<file path="config.mk">
export PLATFORM = asap7
export DESIGN_NAME = ctrl_pipe_unit
export DESIGN_NICKNAME = d
export VERILOG_FILES = /design/src/rtl/ctrl_pipe_unit.sv
export SDC_FILE = /design/constraint.sdc
export NUM_CORES = 1
export LEC_CHECK = 0
export ABC_AREA = 1
export ABC_CLOCK_PERIOD_IN_PS = 320
export BUFFER_PORTS_ARGS = -buffer_cell BUFx2_ASAP7_75t_R
export CAP_MARGIN = 20
export CORE_UTILIZATION = 49
export CORNER = TC
export DETAILED_ROUTE_END_ITERATION = 12
export PLACE_DENSITY = 0.78
export SETUP_SLACK_MARGIN = 5.0
export SKIP_LAST_GASP = 1
export SYNTH_ARGS = -nofsm -noshare
export SYNTH_HDL_FRONTEND = slang
export SYNTH_SLANG_ARGS = --single-unit
</file>
<file path="constraint.sdc">
# times in ps, capacitances in fF
create_clock -name clk -period 320 [get_ports clk]
set_input_delay 64 -clock clk [delete_from_list [all_inputs] [get_ports clk]]
set_output_delay 64 -clock clk [all_outputs]
set_load 0.5 [all_outputs]
</file>
<file path="src/rtl/ctrl_pipe_unit.sv">
// Pipelined control unit for the 5-stage LEGv8 core: ID-stage decode, branch
// resolution with EX flag forwarding, load-use stall, NZVC register, and the
// control bundle carried through ID/EX, EX/MEM and MEM/WB.
module ctrl_pipe_unit #(
    parameter int ALUOP_W    = 3,
    parameter int XFER_W     = 4,
    parameter int REG_W      = 5,
    parameter int BCOND_FULL = 1
) (
    input  logic               clk,
    input  logic               reset,
    input  logic               hold,
    input  logic               id_valid,
    input  logic [10:0]        id_opcode,
    input  logic [REG_W-1:0]   id_cond,
    input  logic [REG_W-1:0]   id_rd,
    input  logic [REG_W-1:0]   id_rn,
    input  logic [REG_W-1:0]   id_rm,
    input  logic               id_zero,
    input  logic               ex_n,
    input  logic               ex_z,
    input  logic               ex_v,
    input  logic               ex_c,
    output logic               reg2loc,
    output logic               imm_sel,
    output logic               br_taken,
    output logic               uncond_br,
    output logic               br_reg,
    output logic               stall,
    output logic               flush_if,
    output logic [ALUOP_W-1:0] ex_alu_op,
    output logic               ex_alu_src,
    output logic               ex_flagset,
    output logic [REG_W-1:0]   ex_rd,
    output logic               mem_read,
    output logic               mem_write,
    output logic [XFER_W-1:0]  mem_xfer,
    output logic [REG_W-1:0]   mem_rd,
    output logic               wb_reg_write,
    output logic               wb_mem_to_reg,
    output logic               wb_link,
    output logic [REG_W-1:0]   wb_rd,
    output logic [3:0]         flags_q
);

    localparam logic [ALUOP_W-1:0] ALU_ADD   = ALUOP_W'(3'b010);
    localparam logic [ALUOP_W-1:0] ALU_SUB   = ALUOP_W'(3'b011);
    localparam logic [XFER_W-1:0]  XFER_DW   = XFER_W'(4'b1000);
    localparam logic [REG_W-1:0]   LINK_REG  = REG_W'(30);
    localparam logic [REG_W-1:0]   ZERO_REG  = {REG_W{1'b1}};

    // ---------------- ID-stage decode ----------------
    logic               dec_reg_write, dec_alu_src, dec_imm_sel, dec_reg2loc;
    logic               dec_mem_read, dec_mem_write, dec_mem_to_reg, dec_flagset;
    logic               dec_uncond, dec_br_reg, dec_link, dec_cbz, dec_bcond;
    logic [ALUOP_W-1:0] dec_alu_op;
    logic [XFER_W-1:0]  dec_xfer;
    logic [REG_W-1:0]   dec_rd;
    logic               use_rn, use_rm, use_rd;

    always_comb begin
        dec_reg_write  = 1'b0;
        dec_alu_src    = 1'b0;
        dec_imm_sel    = 1'b0;
        dec_reg2loc    = 1'b0;
        dec_mem_read   = 1'b0;
        dec_mem_write  = 1'b0;
        dec_mem_to_reg = 1'b0;
        dec_flagset    = 1'b0;
        dec_uncond     = 1'b0;
        dec_br_reg     = 1'b0;
        dec_link       = 1'b0;
        dec_cbz        = 1'b0;
        dec_bcond      = 1'b0;
        dec_alu_op     = '0;
        dec_xfer       = '0;
        dec_rd         = '0;
        use_rn         = 1'b0;
        use_rm         = 1'b0;
        use_rd         = 1'b0;
        if (id_valid) begin
            casez (id_opcode)
                11'b10001011000, 11'b10101011000: begin
                    dec_reg_write = 1'b1;
                    dec_alu_op    = ALU_ADD;
                    dec_flagset   = id_opcode[8];
                    dec_rd        = id_rd;
                    use_rn        = 1'b1;
                    use_rm        = 1'b1;
                end
                11'b11001011000, 11'b11101011000: begin
                    dec_reg_write = 1'b1;
                    dec_alu_op    = ALU_SUB;
                    dec_flagset   = id_opcode[8];
                    dec_rd        = id_rd;
                    use_rn        = 1'b1;
                    use_rm        = 1'b1;
                end
                11'b1001000100?: begin
                    dec_reg_write = 1'b1;
                    dec_alu_src   = 1'b1;
                    dec_imm_sel   = 1'b1;
                    dec_reg2loc   = 1'b1;
                    dec_alu_op    = ALU_ADD;
                    dec_rd        = id_rd;
                    use_rn        = 1'b1;
                end
                11'b11111000010: begin
                    dec_reg_write  = 1'b1;
                    dec_alu_src    = 1'b1;
                    dec_mem_read   = 1'b1;
                    dec_mem_to_reg = 1'b1;
                    dec_alu_op     = ALU_ADD;
                    dec_xfer       = XFER_DW;
                    dec_rd         = id_rd;
                    use_rn         = 1'b1;
                end
                11'b11111000000: begin
                    dec_reg2loc   = 1'b1;
                    dec_alu_src   = 1'b1;
                    dec_mem_write = 1'b1;
                    dec_alu_op    = ALU_ADD;
                    dec_xfer      = XFER_DW;
                    dec_rd        = id_rd;
                    use_rn        = 1'b1;
                    use_rd        = 1'b1;
                end
                11'b000101?????: begin
                    dec_uncond = 1'b1;
                    dec_rd     = id_rd;
                end
                11'b100101?????: begin
                    dec_uncond    = 1'b1;
                    dec_reg_write = 1'b1;
                    dec_link      = 1'b1;
                    dec_rd        = LINK_REG;
                end
                11'b11010110000: begin
                    dec_reg2loc = 1'b1;
                    dec_br_reg  = 1'b1;
                    dec_rd      = id_rd;
                    use_rn      = 1'b1;
                end
                11'b10110100???: begin
                    dec_reg2loc = 1'b1;
                    dec_cbz     = 1'b1;
                    dec_rd      = id_rd;
                    use_rn      = 1'b1;
                    use_rd      = 1'b1;
                end
                11'b01010100???: begin
                    dec_bcond = 1'b1;
                    dec_rd    = id_rd;
                end
                default: ;
            endcase
        end
    end

    // ---------------- condition evaluation ----------------
    function automatic logic cond_fn(input logic [3:0] code, input logic [3:0] f);
        logic n, z, v, c;
        {n, z, v, c} = f;
        case (code)
            4'b0000: cond_fn = z;
            4'b0001: cond_fn = !z;
            4'b0010: cond_fn = c;
            4'b0011: cond_fn = !c;
            4'b0100: cond_fn = n;
            4'b0101: cond_fn = !n;
            4'b0110: cond_fn = v;
            4'b0111: cond_fn = !v;
            4'b1000: cond_fn = c & !z;
            4'b1001: cond_fn = !(c & !z);
            4'b1010: cond_fn = (n == v);
            4'b1011: cond_fn = (n != v);
            4'b1100: cond_fn = !z & (n == v);
            4'b1101: cond_fn = !(!z & (n == v));
            default: cond_fn = 1'b1;
        endcase
    endfunction

    logic               id_ex_flagset_reg;
    logic [3:0]         flags_reg;
    logic [3:0]         flags_eff;
    logic [15:0]        cond_vec;

    // A flag-setting instruction still in EX has not reached the register yet.
    assign flags_eff = id_ex_flagset_reg ? {ex_n, ex_z, ex_v, ex_c} : flags_reg;

    genvar gi;
    generate
        for (gi = 0; gi < 16; gi++) begin : g_cond
            if (BCOND_FULL != 0 || gi == 11) begin : g_on
                assign cond_vec[gi] = cond_fn(4'(gi), flags_eff);
            end else begin : g_off
                assign cond_vec[gi] = 1'b0;
            end
        end
    endgenerate

    // ---------------- load-use hazard ----------------
    logic                id_ex_mem_read_reg;
    logic [REG_W-1:0]    id_ex_rd_reg;
    logic [REG_W-1:0]    src_idx [3];
    logic [2:0]          src_use;
    logic [2:0]          src_hit;

    assign src_idx[0] = id_rn;
    assign src_idx[1] = id_rm;
    assign src_idx[2] = id_rd;
    assign src_use    = {use_rd, use_rm, use_rn};

    generate
        for (gi = 0; gi < 3; gi++) begin : g_src
            assign src_hit[gi] = src_use[gi] & (src_idx[gi] == id_ex_rd_reg);
        end
    endgenerate

    assign stall = id_ex_mem_read_reg & (id_ex_rd_reg != ZERO_REG) & (|src_hit);

    logic dec_taken;
    assign dec_taken = dec_uncond | dec_br_reg | (dec_cbz & id_zero)
                     | (dec_bcond & cond_vec[id_cond[3:0]]);

    assign reg2loc   = dec_reg2loc;
    assign imm_sel   = dec_imm_sel;
    assign uncond_br = dec_uncond;
    assign br_reg    = dec_br_reg;
    assign br_taken  = dec_taken & ~stall;
    assign flush_if  = br_taken & ~stall & ~hold;

    logic unused_cond_hi;
    assign unused_cond_hi = ^id_cond[REG_W-1:4];

    // ---------------- pipeline registers ----------------
    logic [ALUOP_W-1:0] id_ex_alu_op_reg, id_ex_alu_op_next;
    logic               id_ex_alu_src_reg, id_ex_alu_src_next;
    logic               id_ex_flagset_next;
    logic               id_ex_mem_read_next;
    logic               id_ex_mem_write_reg, id_ex_mem_write_next;
    logic [XFER_W-1:0]  id_ex_xfer_reg, id_ex_xfer_next;
    logic               id_ex_reg_write_reg, id_ex_reg_write_next;
    logic               id_ex_mem_to_reg_reg, id_ex_mem_to_reg_next;
    logic               id_ex_link_reg, id_ex_link_next;
    logic [REG_W-1:0]   id_ex_rd_next;

    logic               ex_mem_mem_read_reg, ex_mem_mem_write_reg;
    logic [XFER_W-1:0]  ex_mem_xfer_reg;
    logic               ex_mem_reg_write_reg, ex_mem_mem_to_reg_reg, ex_mem_link_reg;
    logic [REG_W-1:0]   ex_mem_rd_reg;

    logic               mem_wb_reg_write_reg, mem_wb_mem_to_reg_reg, mem_wb_link_reg;
    logic [REG_W-1:0]   mem_wb_rd_reg;

    // A stalled instruction stays in ID; EX receives an all-zero bubble.
    always_comb begin
        id_ex_alu_op_next     = stall ? '0   : dec_alu_op;
        id_ex_alu_src_next    = stall ? 1'b0 : dec_alu_src;
        id_ex_flagset_next    = stall ? 1'b0 : dec_flagset;
        id_ex_mem_read_next   = stall ? 1'b0 : dec_mem_read;
        id_ex_mem_write_next  = stall ? 1'b0 : dec_mem_write;
        id_ex_xfer_next       = stall ? '0   : dec_xfer;
        id_ex_reg_write_next  = stall ? 1'b0 : dec_reg_write;
        id_ex_mem_to_reg_next = stall ? 1'b0 : dec_mem_to_reg;
        id_ex_link_next       = stall ? 1'b0 : dec_link;
        id_ex_rd_next         = stall ? '0   : dec_rd;
    end

    always_ff @(posedge clk) begin
        if (reset) begin
            id_ex_alu_op_reg      <= '0;
            id_ex_alu_src_reg     <= 1'b0;
            id_ex_flagset_reg     <= 1'b0;
            id_ex_mem_read_reg    <= 1'b0;
            id_ex_mem_write_reg   <= 1'b0;
            id_ex_xfer_reg        <= '0;
            id_ex_reg_write_reg   <= 1'b0;
            id_ex_mem_to_reg_reg  <= 1'b0;
            id_ex_link_reg        <= 1'b0;
            id_ex_rd_reg          <= '0;
            ex_mem_mem_read_reg   <= 1'b0;
            ex_mem_mem_write_reg  <= 1'b0;
            ex_mem_xfer_reg       <= '0;
            ex_mem_reg_write_reg  <= 1'b0;
            ex_mem_mem_to_reg_reg <= 1'b0;
            ex_mem_link_reg       <= 1'b0;
            ex_mem_rd_reg         <= '0;
            mem_wb_reg_write_reg  <= 1'b0;
            mem_wb_mem_to_reg_reg <= 1'b0;
            mem_wb_link_reg       <= 1'b0;
            mem_wb_rd_reg         <= '0;
            flags_reg             <= 4'b0000;
        end else if (!hold) begin
            id_ex_alu_op_reg      <= id_ex_alu_op_next;
            id_ex_alu_src_reg     <= id_ex_alu_src_next;
            id_ex_flagset_reg     <= id_ex_flagset_next;
            id_ex_mem_read_reg    <= id_ex_mem_read_next;
            id_ex_mem_write_reg   <= id_ex_mem_write_next;
            id_ex_xfer_reg        <= id_ex_xfer_next;
            id_ex_reg_write_reg   <= id_ex_reg_write_next;
            id_ex_mem_to_reg_reg  <= id_ex_mem_to_reg_next;
            id_ex_link_reg        <= id_ex_link_next;
            id_ex_rd_reg          <= id_ex_rd_next;
            ex_mem_mem_read_reg   <= id_ex_mem_read_reg;
            ex_mem_mem_write_reg  <= id_ex_mem_write_reg;
            ex_mem_xfer_reg       <= id_ex_xfer_reg;
            ex_mem_reg_write_reg  <= id_ex_reg_write_reg;
            ex_mem_mem_to_reg_reg <= id_ex_mem_to_reg_reg;
            ex_mem_link_reg       <= id_ex_link_reg;
            ex_mem_rd_reg         <= id_ex_rd_reg;
            mem_wb_reg_write_reg  <= ex_mem_reg_write_reg;
            mem_wb_mem_to_reg_reg <= ex_mem_mem_to_reg_reg;
            mem_wb_link_reg       <= ex_mem_link_reg;
            mem_wb_rd_reg         <= ex_mem_rd_reg;
            if (id_ex_flagset_reg) begin
                flags_reg <= {ex_n, ex_z, ex_v, ex_c};
            end
        end
    end

    assign ex_alu_op     = id_ex_alu_op_reg;
    assign ex_alu_src    = id_ex_alu_src_reg;
    assign ex_flagset    = id_ex_flagset_reg;
    assign ex_rd         = id_ex_rd_reg;
    assign mem_read      = ex_mem_mem_read_reg;
    assign mem_write     = ex_mem_mem_write_reg;
    assign mem_xfer      = ex_mem_xfer_reg;
    assign mem_rd        = ex_mem_rd_reg;
    assign wb_reg_write  = mem_wb_reg_write_reg;
    assign wb_mem_to_reg = mem_wb_mem_to_reg_reg;
    assign wb_link       = mem_wb_link_reg;
    assign wb_rd         = mem_wb_rd_reg;
    assign flags_q       = flags_reg;

endmodule

</file>
Word-level counts from Yosys, hierarchy flattened

Cells that the tools add are included.

Magnitude comparators: 1
Equality and inequality tests: 18
Mux-type cells: 48
Bitwise gates (word level): 17
Reductions and logical operators: 18

Operators by type and width:

| kind                 | number |
|---|---|
| $eq 11x11->1 const B | 7 |
| $mux 1               | 37 |
| $mux 4               | 4 |
| $eq 5x5->1           | 3 |
| $and 1x1->1          | 12 |
| $reduce_or 11->1     | 1 |
| $eq 10x10->1 const B | 1 |
| $mux 5               | 2 |
| $pmux 5 s2           | 1 |
| $reduce_or 9->1      | 1 |
| $eq 8x7->1 const B   | 1 |
| $eq 8x8->1 const B   | 1 |
| $reduce_or 2->1      | 4 |
| $reduce_or 4->1      | 2 |
| $reduce_or 7->1      | 1 |
| $eq 6x3->1 const B   | 1 |
| $eq 6x6->1 const B   | 1 |
| $logic_not 1->1      | 6 |
| $reduce_or 3->1      | 2 |
| $lt 4x5->1 const B   | 1 |
| $ne 5x5->1 const B   | 1 |
| $reduce_or 5->1      | 1 |
| $bmux 1 s4           | 1 |
| $pmux 2 s2           | 1 |
| other kinds (6)      | 9 |

Flip-flop bits (word level): 43
Logic and storage cells: 122

Depth between registers and ports, before layout

Gate-level depths: netlist (run 1).

Depth in word-level cells: 11
Gate-level depth with buffers: 12
Gate-level depth less buffers: 11

Worst setup path after synthesis (run 1)

Ideal clock, no wire load.

Path kind: input to output
Start: input port id_opcode[9]
End: output port flush_if
Arrival: 260.7 ps
Required time: 256.0 ps
Setup slack: -4.7 ps
Stages: 11
Path buffers: 1
Cells stage by stage: BUFx6f -> INVx5 -> NAND2x2 -> NOR2x2 -> NAND2x2 -> OAI21x1 -> NAND2x2 -> OAI21x1 -> NAND2x1 -> OAI21x1 -> NOR2x1

Longest elaborated chain between the ends: 11
Elaborated cells on any way between the ends: 44
Classes of those cells: eq/ne (12); mux (14); bitwise (13); reduce/logical (5)

Ends and longest elaborated chain:

| item                                              | RTL line | RTL |
|---|---|---|
| from (decl)                                       | 14       | `input logic [10:0] id_opcode,` |
| $eq 11x11->1 (tied with other cells)              | 82       | `casez (id_opcode)` |
| $reduce_or 9->1 (no line) (tied with other cells) | --       |  |
| $mux 1                                            | 82       |  |
| $mux 1                                            | 81       | `if (id_valid) begin` |
| $and 1x1->1                                       | 216      | `assign src_hit[gi] = src_use[gi] & (src_idx[gi] == id_ex_rd_reg);` |
| $reduce_or 3->1                                   | 220      | `assign stall = id_ex_mem_read_reg & (id_ex_rd_reg != ZERO_REG) & (\|src_hit);` |
| $and 1x1->1                                       | 220      |  |
| $not 1->1                                         | 230, 231 |  |
| $and 1x1->1                                       | 230      | `assign br_taken = dec_taken & ~stall;` |
| $and 1x1->1 * (2 in series)                       | 231      | `assign flush_if = br_taken & ~stall & ~hold;` |
| to (decl)                                         | 30       | `output logic flush_if,` |

Mark *: on every way between the ends. The rest lies on a longest branch, timed or not.

Worst setup path after layout (run 1)

Start: register id_ex_flagset_reg (netlist: ex_flagset)
End: output port flush_if

Longest elaborated chain between the ends: 11
Elaborated cells on any way between the ends: 18
Classes of those cells: eq/ne (2); mux (3); bitwise (7); reduce/logical (6)

Ends and longest elaborated chain:

| item                                          | RTL line | RTL |
|---|---|---|
| from (decl)                                   | 183      | `logic id_ex_flagset_reg;` |
| from (signal assigned)                        | 297      | `id_ex_flagset_reg <= id_ex_flagset_next;` |
| $mux 4 *                                      | --       |  |
| $eq 1x1->1 or $logic_not 1->1 (tied branches) | --       |  |
| $and 1x1->1, on equally long branches         | --       |  |
| $logic_not 1->1, on equally long branches     | 178, 174 |  |
| $bmux 1 s4 *                                  | 224      | `\| (dec_bcond & cond_vec[id_cond[3:0]]);` |
| $mux 1 (not written as such) *                | 224      |  |
| $and 1x1->1 *                                 | 224      |  |
| $or 1x1->1 *                                  | 224      |  |
| $and 1x1->1 *                                 | 230      |  |
| $and 1x1->1 * (2 in series)                   | 231      |  |

Mark *: on every way between the ends. The rest lies on a longest branch, timed or not. The select of a mux whose other input is x is not followed.

==> results of run 1 <==
==> worst register-to-register path: stages (launching register included) <==
cell and delay (ps):
DFFHQNx1 73, BUFx3 30, OR5x1 49, AND3x4 29, BUFx6f 19, BUFx3 19
AOI21x1 18, BUFx3 28, NAND3x1 11, AOI21x1 13
==> cells in the mapped netlist <==
cell type	number	area, um2
OAI21x1	17	1.98
NOR2x2	2	0.292
OR5x1	1	0.117
OAI22x1	1	0.146
AO21x1	5	0.437
AOI21x1	29	3.38
OA21x2	35	3.57
XNOR2x2	11	1.76
INVx2	2	0.117
INVx1	62	2.71
AND3x1	9	0.787
INVx4	1	0.0875
INVx5	1	0.102
TIELOx1	1	0.0437
BUFx2	16	1.17
NAND2x2	8	1.17
BUFx6f	3	0.437
NAND2x1	41	3.59
AND4x1	2	0.204
AND2x2	7	0.612
AND5x1	2	0.233
OA211x2	2	0.233
OR4x1	1	0.102
XOR2x2	5	0.802
NOR2x1	31	2.71
OR2x2	2	0.175
NOR3x1	4	0.642
NAND3x1	11	1.76
OR3x1	4	0.350
DFFHQNx1	36	10.5
==> stage by stage <==
step / utilization, % / hold slack, ps / setup slack (ps) / setup TNS [ps]
CTS: 64.4 / 47.2 / -69.7 / -171
global route: 64.9 / 49.1 / -82.8 / -212
finish: 64.9 / 48.5 / -68.0 / -164
global placement: 62.4 / 50.7 / -24.0 / -125
floorplan: - / 49.5 / 5.43 / 0
detailed placement: 62.4 / 51.5 / -26.3 / -154
==> cells by family (layout without fill, tap and decap cells) <==
logic type / after synthesis / after routing
XOR/XNOR: 16 / 16
other: 1 / 4
flip-flops: 36 / 36
buffers and inverters: 85 / 197
AND/OR/NAND/NOR: 125 / 125
AO/OA/AOI/OAI: 89 / 89
==> per-layer routing <==
layer / wire [um] / track usage [%] / vias up
M7: 0 / 0 / -
M6: 0 / 0 / 0
M5: 40 / 3.14 / 0
M4: 55 / 2.46 / 43
M3: 386 / 16.7 / 119
M2: 274 / 15.8 / 1553
M1: - / - / 1327
==> power by group through the flow <==
stage / clock [mW] / combinational (mW) / sequential, mW
2_1_floorplan: 0 / 0.0520 / 0.144
3_3_place_gp: 0 / 0.0755 / 0.145
3_5_place_dp: 0 / 0.0765 / 0.145
4_1_cts: 0.0702 / 0.0786 / 0.139
5_1_grt: 0.0737 / 0.0832 / 0.139
6_report: 0.0696 / 0.0791 / 0.139
==> final timing paths <==
kind	startpoint	endpoint	slack [ps]	cells past startpoint
max reg2reg	ex_rd[2]	ex_flagset	17	9
min reg2reg	ex_mem_link_reg	ex_mem_link_reg	50	1
max	ex_flagset	flush_if	-68	12
min	id_opcode[8]	ex_flagset	48	4
==> what timing repair did <==
action | 4_1_cts | 5_1_grt
pin swaps | 15 | 11
endpoints found under the setup margin | 4 | 7
setup buffers | 3 | 3
resized for setup | 17 | 5
hold endpoints to repair | 0 | 0
==> layout make-up <==
type | count | area share (%)
multi-input combinational | 230 | 49.1
sequential | 36 | 20.2
timing repair buffer | 123 | 19.6
inverter | 66 | 5.87
tap | 66 | 3.69
clock buffer | 8 | 1.20
tie | 4 | 0.336
==> impl_results.md, run 1 <==
* Worst VDD drop at 0.00243 V
* Clk root buf: BUFx2
* Final setup fails at 4
* Maximum root-to-sink buffer count at 2
* Sw Ratio at 29.4%
* Overall Power at 0.288 mW
* First-pass GRT wire length at 1270 um
* Fill cell count at 491
* Cell Pwr Density at 5520 mW/mm2
* Syn_area_per_cell at 0.114 um2
* Max_cap viols at 0
* Final GP Congestion at 0.527
* Post-synthesis simple-gate area fraction at 31.7%
* Most frequent cells in the layout: 76 x BUFx2, 60 x INVx1, 48 x BUFx3
* DR iter-0 viols at 17
* Min cycle time layout at 388 ps
* Post-Syn Area at 40.2 um2
* Slew @ Worst Pin at 135 ps
* Max FO, Critical Path at 9
* Unrepaired setup endpoints after global routing: yes
* Drt first pass iters at 3
* Final max-slew violation count at 0
* Drt wl/cell at 1.42 um
* CTS Buf Count at 5
* Initial core utilization at 50.1%
* Antenna Nets Post-Route at 0
* Synth warn at 1
* Via/cell ratio at 5.71
* Relative max-transition margin at 57.7%
* Hold_buf cts at 0
* Final net count at 506
* XOR/XNOR Fraction of Synth Area at 6.38%
* Fin. Hold Viols at 0
* Setup crit start kind: flop
* Non-filler instance count after layout at 533
* Crit share post-route at 121%
* Fmax at 2.58 GHz
* Clk slew on worst S/H paths at 32 ps
* Skew-Pair Late Insertion Delay at 51 ps
* Top Ports at 80
* Overflow after GRT at 0
* DIE WIDTH at 11.1 um
* Placed cells at 519
* Vias in the first global route at 3096
* Die ar. at 122 um2
* Worst hold-check path type: in2reg
* Share of layout cells above drive strength 1 at 46.7%
* Combinational share of power at 27.5%
* FP Rows at 33
* Die Ht at 11.1 um
* Slowest cell on crit path: DFFHQNx1
* Reg power frac at 48.3%
* # DRC at 0
* Post-synthesis adder-cell area fraction at 0%
* Sequential-to-total area share from yosys stat at 26.1%
* Vias at 3042
* Critical Path RT at 256 ps
* P&R area growth vs syn at 29.6%
* Crit-path cells: BUFx6f, OR2x2, NAND2x2, NAND2x1, AOI21x1, NOR2x1, AND2x2, OAI21x1, AOI21x1, OAI21x1, NOR2x1, BUFx2
* # H-tree levels at 2
* P_sw at 0.0844 mW
* Syn Inst Count at 352
* Sink Count at 36
* Crit-path leading delay family: simple AND/OR/NAND/NOR gates
* Area of the multi-input gates at 25.6 um2
* Clock network fraction of design power at 24.2%
* PortBufs at 74
* Core area at 80.4 um2
* Largest stage delay, worst path at 58 ps
* Skew final at 4.30 ps
* CTS tree: built
* Critical Setup Path Class: reg2out
* CP arrival at 324 ps
* Placed inst area at 50.1 um2
* Commonest non-fill, non-tap cell in the layout: BUFx2
* Routed WL at 755 um
* Fin area at 52.1 um2
* Failing checks: negative setup slack
* Min setup slack post-route at -68.0 ps
* Ant. Diodes at 0
* Largest net degree at the start of global routing at 21
* Global Route Usage Sum at 7.84%
* Complex-gate fraction of the synthesized area at 24.2%
* Yosys reg bits at 36
* Worst path bufs/invs at 2
* P_leak at 49.2 nW
* Status: finished with violations
* Synth unique cells at 30
* Reg area at 10.5 um2
* Crit end category: output pin
* Pint at 0.203 mW
* DP HPWL at 652 um
* Largest family of logic cells by synthesized area: simple AND/OR/NAND/NOR gates
Note: power is estimated with default switching activity, not from simulation.
==> run 2: changes to the inputs <==
TNS_END_PERCENT = 10   (was unset)
==> impl_results.md, run 2 (synthesis gave the netlist of run 1 again) <==
* Status: finished with violations
* Failing checks: negative setup slack
* P_leak at 46.7 nW (-5.0%)
* WHS at 50.3 ps (+1.83 ps)
* Die ar. at 122 um2 (unchanged)
* P&R area growth vs syn at 26.3%
* Clk slew on worst S/H paths at 32 ps (about the same)
* Largest stage delay, worst path at 58 ps (about the same)
* Slowest cell on crit path: DFFHQNx1
* Pint at 0.201 mW (-0.85%)
* Fmax at 2.58 GHz (about the same)
* DR iter-0 viols at 10 (-7)
* Crit-path leading delay family: simple AND/OR/NAND/NOR gates
* Unrepaired setup endpoints after global routing: yes
* PortBufs at 74 (unchanged)
* Worst path bufs/invs at 2 (unchanged)
* Crit end category: output pin
* Vias at 3042 (unchanged)
* Core area at 80.4 um2 (unchanged)
* Reg power frac at 48.8% (+0.5 points)
* Sw Ratio at 29.2% (-0.14 points)
* Placed cells at 519 (unchanged)
* Hold_buf cts at 0 (unchanged)
* Fin. Hold Viols at 0 (unchanged)
* Final net count at 500 (-1.2%)
* Initial core utilization at 50.1% (unchanged)
* Routed WL at 742 um (-1.7%)
* Via/cell ratio at 5.77 (+1.1%)
* Post_cts resized at 1 (-16)
* Overall Power at 0.285 mW (-1.1%)
* Ant. Diodes at 0 (unchanged)
* Min setup slack post-route at -67.6 ps (+0.317 ps)
* FP Rows at 33 (unchanged)
* Max_cap viols at 0 (unchanged)
* Commonest non-fill, non-tap cell in the layout: BUFx2
* Die Ht at 11.1 um (unchanged)
* # H-tree levels at 2 (unchanged)
* CTS tree: built
* Critical Path RT at 256 ps (about the same)
* Clock network fraction of design power at 24.4% (+0.2 points)
* Post-CTS setup buffer count at 0 (-3)
* Skew final at 4.18 ps (-0.111 ps)
* Max FO, Critical Path at 9 (unchanged)
* GR peak layer: M3
* Final max-slew violation count at 0 (unchanged)
* Relative max-transition margin at 57.9% (+0.23 points)
* Top Ports at 80 (unchanged)
* Largest net degree at the start of global routing at 21 (unchanged)
* Crit-path cells: BUFx6f, OR2x2, NAND2x2, NAND2x1, AOI21x1, NOR2x1, AND2x2, OAI21x1, AOI21x1, OAI21x1, NOR2x1, BUFx2
* P_sw at 0.0832 mW (-1.5%)
* Worst VDD drop at 0.00243 V (-0.23%)
* DP HPWL at 652 um (unchanged)
* Vias in the first global route at 3048 (-1.6%)
* Critical Setup Path Class: reg2out
* Most frequent cells in the layout: 81 x BUFx2, 62 x INVx1, 39 x NAND2x1, 39 x BUFx3, 36 x DFFHQNx1
* Drt wl/cell at 1.41 um (-0.60%)
* Clk root buf: BUFx2
* Combinational share of power at 26.8% (-0.7 points)
* Crit share post-route at 121% (about the same)
* Reg2Reg Depth at 10 (+1)
* GRT M3 Usage at 16.4% (-0.25 points)
* Global Route Usage Sum at 7.75% (-0.087 points)
* CP arrival at 324 ps (about the same)
* Setup crit start kind: flop
* M4 Use GR at 2.46% (unchanged)
* Maximum root-to-sink buffer count at 2 (unchanged)
* WHS Path Cells at 1 (-3)
* # DRC at 0 (unchanged)
* Antenna Nets Post-Route at 0 (unchanged)
* CP Depth at 12 (unchanged)
* Post-layout util at 63.2% (-1.7 points)
* CTS Buf Count at 5 (unchanged)
* Slew @ Worst Pin at 135 ps (-0.731 ps)
* Skew-Pair Late Insertion Delay at 51 ps (about the same)
* Worst hold-check path type: reg2reg
* M2 Track Usage GR at 15.6% (-0.15 points)
* Sink Count at 36 (unchanged)
* Cell Pwr Density at 5600 mW/mm2 (+1.5%)
* Share of layout cells above drive strength 1 at 44.0% (-2.6 points)
* DIE WIDTH at 11.1 um (unchanged)
* Min cycle time layout at 388 ps (-0.318 ps)
* Non-filler instance count after layout at 527 (-1.1%)
* Final setup fails at 4 (unchanged)
* Final GP Congestion at 0.527 (unchanged)
* First-pass GRT wire length at 1260 um (-1.1%)
* Overflow after GRT at 0 (unchanged)
* Drt first pass iters at 2 (-1)
-- run 2: path summary, 6_finish.rpt --
kind / start / endpoint / slack (ps)
hold / removal: ex_mem_link_reg / ex_mem_link_reg / 50
setup / recovery: ex_flagset / flush_if / -68
hold reg to reg: ex_mem_link_reg / ex_mem_link_reg / 50
setup reg to reg: ex_rd[4] / ex_flagset / 24
-- run 2: through the flow --
step / setup TNS, ps / worst slack (ps) / cell area [um2]
2_1_floorplan: 0 / 5.43 / 40.4
3_3_place_gp: -125 / -24.0 / 50.1
3_5_place_dp: -154 / -26.3 / 50.1
4_1_cts: -192 / -69.7 / 50.8
5_1_grt: -235 / -83.0 / 50.8
6_report: -184 / -67.6 / 50.8
-- run 2: metal layers --
metal,vias up,wire (um)
M1,1316,-
M2,1562,277
M3,121,370
M4,43,54
M5,0,40
M6,0,0
M7,-,0
-- run 2: layout make-up --
type,instances,area [um2]
tie,4,0.175
fill,499,29.5
clock buffer,8,0.627
tap,66,1.92
sequential,36,10.5
timing repair buffer,117,9.39
inverter,66,3.02
multi-input combinational,230,25.2
-- run 2: power groups by stage --
stage,Combinational [mW],Clock [mW],Sequential [mW]
global route,0.0803,0.0737,0.139
floorplan,0.0520,0,0.144
global placement,0.0755,0,0.145
CTS,0.0769,0.0702,0.139
detailed placement,0.0765,0,0.145
finish,0.0763,0.0694,0.139
==> run 3: changes to the inputs <==
PLACE_DENSITY = 0.85   (was 0.78)
==> impl_results.md, run 3 (synthesis gave the netlist of run 1 again) <==
* Clk slew on worst S/H paths at 35 ps (+3 ps)
* Final setup fails at 4 (unchanged)
* Cell Pwr Density at 5740 mW/mm2 (+2.4%)
* Die Ht at 11.1 um (unchanged)
* Critical Setup Path Class: reg2out
* Wire length on M3 at 393 um (+6.2%)
* Placed inst area at 50.1 um2 (-0.12%)
* Final max-slew violation count at 0 (unchanged)
* Global Route Usage Sum at 7.94% (+0.18 points)
* Top Ports at 80 (unchanged)
* Final net count at 502 (+0.40%)
* WL M2 at 277 um (unchanged)
* Unrepaired setup endpoints after global routing: yes
* P_sw at 0.0859 mW (+3.4%)
* First-pass GRT wire length at 1290 um (+2.8%)
* Core area at 80.4 um2 (unchanged)
* Via/cell ratio at 5.81 (+0.74%)
* Routed WL at 763 um (+2.8%)
* Final GP Congestion at 0.525 (-0.28%)
* Maximum root-to-sink buffer count at 2 (unchanged)
* DR iter-0 viols at 50 (+40)
* Pint at 0.207 mW (+2.8%)
* Initial core utilization at 50.1% (unchanged)
* Die ar. at 122 um2 (unchanged)
* M4 WL post-DR at 48 um (-11%)
* Largest stage delay, worst path at 57 ps (about the same)
* Sw Ratio at 29.3% (+0.11 points)
* Drt first pass iters at 2 (unchanged)
* WHS at 47.2 ps (-3.05 ps)
* Failing checks: negative setup slack
* CP arrival at 323 ps (about the same)
* Antenna Nets Post-Route at 0 (unchanged)
* Most frequent cells in the layout: 79 x BUFx2, 62 x INVx1, 42 x BUFx3
* Crit end category: output pin
* DP HPWL at 669 um (+2.7%)
* CTS tree: built
* Sink Count at 36 (unchanged)
* Fin area at 51.1 um2 (+0.55%)
* Max FO, Critical Path at 8 (-1)
* Vias in the first global route at 3160 (+3.7%)
* Share of layout cells above drive strength 1 at 44.3% (+0.24 points)
* Status: finished with violations
* Fin. Hold Viols at 0 (unchanged)
* Ant. Diodes at 0 (unchanged)
* Clock network fraction of design power at 26.4% (+2.0 points)
* Skew final at 5.62 ps (+1.44 ps)
* Drt wl/cell at 1.44 um (+2.4%)
* Slowest cell on crit path: DFFHQNx1
* Hold_buf cts at 0 (unchanged)
* Min cycle time layout at 387 ps (-0.368 ps)
* Worst hold-check path type: in2reg
* Relative max-transition margin at 57.6% (-0.32 points)
* Crit-path cells: BUFx6f, OR2x2, NAND2x2, NAND2x1, AOI21x1, NOR2x1, AND2x2, OAI21x1, AOI21x1, OAI21x1, NOR2x1, BUFx3
* Max_cap viols at 0 (unchanged)
* P&R area growth vs syn at 27.0%
* Commonest non-fill, non-tap cell in the layout: BUFx2
* Vias at 3076 (+1.1%)
* Crit share post-route at 121% (about the same)
* PortBufs at 74 (unchanged)
* Reg power frac at 47.4% (-1.4 points)
* Slew @ Worst Pin at 136 ps (+1.01 ps)
* Crit-path leading delay family: simple AND/OR/NAND/NOR gates
* Overflow after GRT at 0 (unchanged)
* Fill cell count at 463 (-7.2%)
* CTS Buf Count at 5 (unchanged)
* Setup TNS at -191 ps (-7.44 ps)
* P_leak at 47.4 nW (+1.4%)
* Fmax at 2.58 GHz (about the same)
* # H-tree levels at 2 (unchanged)
* Critical Path RT at 256 ps (about the same)
* Largest net degree at the start of global routing at 22 (+4.8%)
* Combinational share of power at 26.3% (-0.5 points)
* Setup crit start kind: flop
* Worst VDD drop at 0.00196 V (-19%)
* # DRC at 0 (unchanged)
* Clk root buf: BUFx2
* Skew-Pair Late Insertion Delay at 53 ps (+2 ps)
* FP Rows at 33 (unchanged)
* Worst path bufs/invs at 2 (unchanged)
* DIE WIDTH at 11.1 um (unchanged)
* Min setup slack post-route at -67.3 ps (+0.368 ps)
run 3: worst reg2reg max path, delay by kind of cell, from the launching register on:
family	cells	stage delay, ps
AOI/OAI and AO/OA	4	64
and+or+nand+nor	3	54
DFF	1	77
xor gates and xnor gates	1	45
buffers and inverters	2	54
run 3: repair_timing:
action                                  4_1_cts  5_1_grt
resized for setup                             1        1
endpoints found under the setup margin        4        4
pin swaps                                     0        5
setup buffers                                 0        2
hold endpoints to repair                      0        0
cloned                                        0        0
run 3: stage by stage:
stage | instances | setup WS [ps] | power, mW | util (%)
2_1_floorplan | 355 | 5.43 | 0.196 | -
3_3_place_gp | 519 | -21.1 | 0.220 | 62.3
3_5_place_dp | 519 | -25.0 | 0.221 | 62.3
4_1_cts | 527 | -69.8 | 0.294 | 63.3
5_1_grt | 529 | -83.1 | 0.302 | 63.6
6_report | 529 | -67.3 | 0.293 | 63.6
run 3: final timing paths:
path                            slack, ps  depth (start not counted)               to             from
worst min register to register         51                          1  ex_mem_link_reg  ex_mem_link_reg
worst max-delay path                  -67                         12         flush_if       ex_flagset
worst max register to register         20                         10     ex_alu_op[0]         ex_rd[2]
worst min-delay path                   47                          5         ex_rd[2]         id_rd[2]
run 3: power by group through the flow:
| stage | Combinational [mW] | Sequential [mW] | Clock, mW |
|---|---|---|---|
| 2_1_floorplan | 0.0520 | 0.144 | 0 |
| 3_3_place_gp | 0.0754 | 0.145 | 0 |
| 3_5_place_dp | 0.0767 | 0.145 | 0 |
| 4_1_cts | 0.0771 | 0.139 | 0.0779 |
| 5_1_grt | 0.0809 | 0.139 | 0.0824 |
| 6_report | 0.0770 | 0.139 | 0.0772 |
run 3: layer usage:
layer | GRT usage [%] | share of wire, % | vias to the layer above
M2 | 15.0 | 36 | 1584
M3 | 17.8 | 52 | 125
M4 | 2.46 | 6.3 | 47
M5 | 3.11 | 5.8 | 0
M1 | - | - | 1320
M7 | 0 | 0 | -
M6 | 0 | 0 | 0
run 3: final cells by class:
type                    count  area, um2  share of cell area (%)
tie cells                   4      0.175                   0.342
multi-input cells         230       25.2                    49.3
well taps                  66       1.92                    3.77
flip-flops and latches     36       10.5                    20.5
clock inverters             1     0.0729                   0.143
inverters                  66       3.02                    5.91
repair buffers            119       9.58                    18.8
clock buffers               7      0.642                    1.26
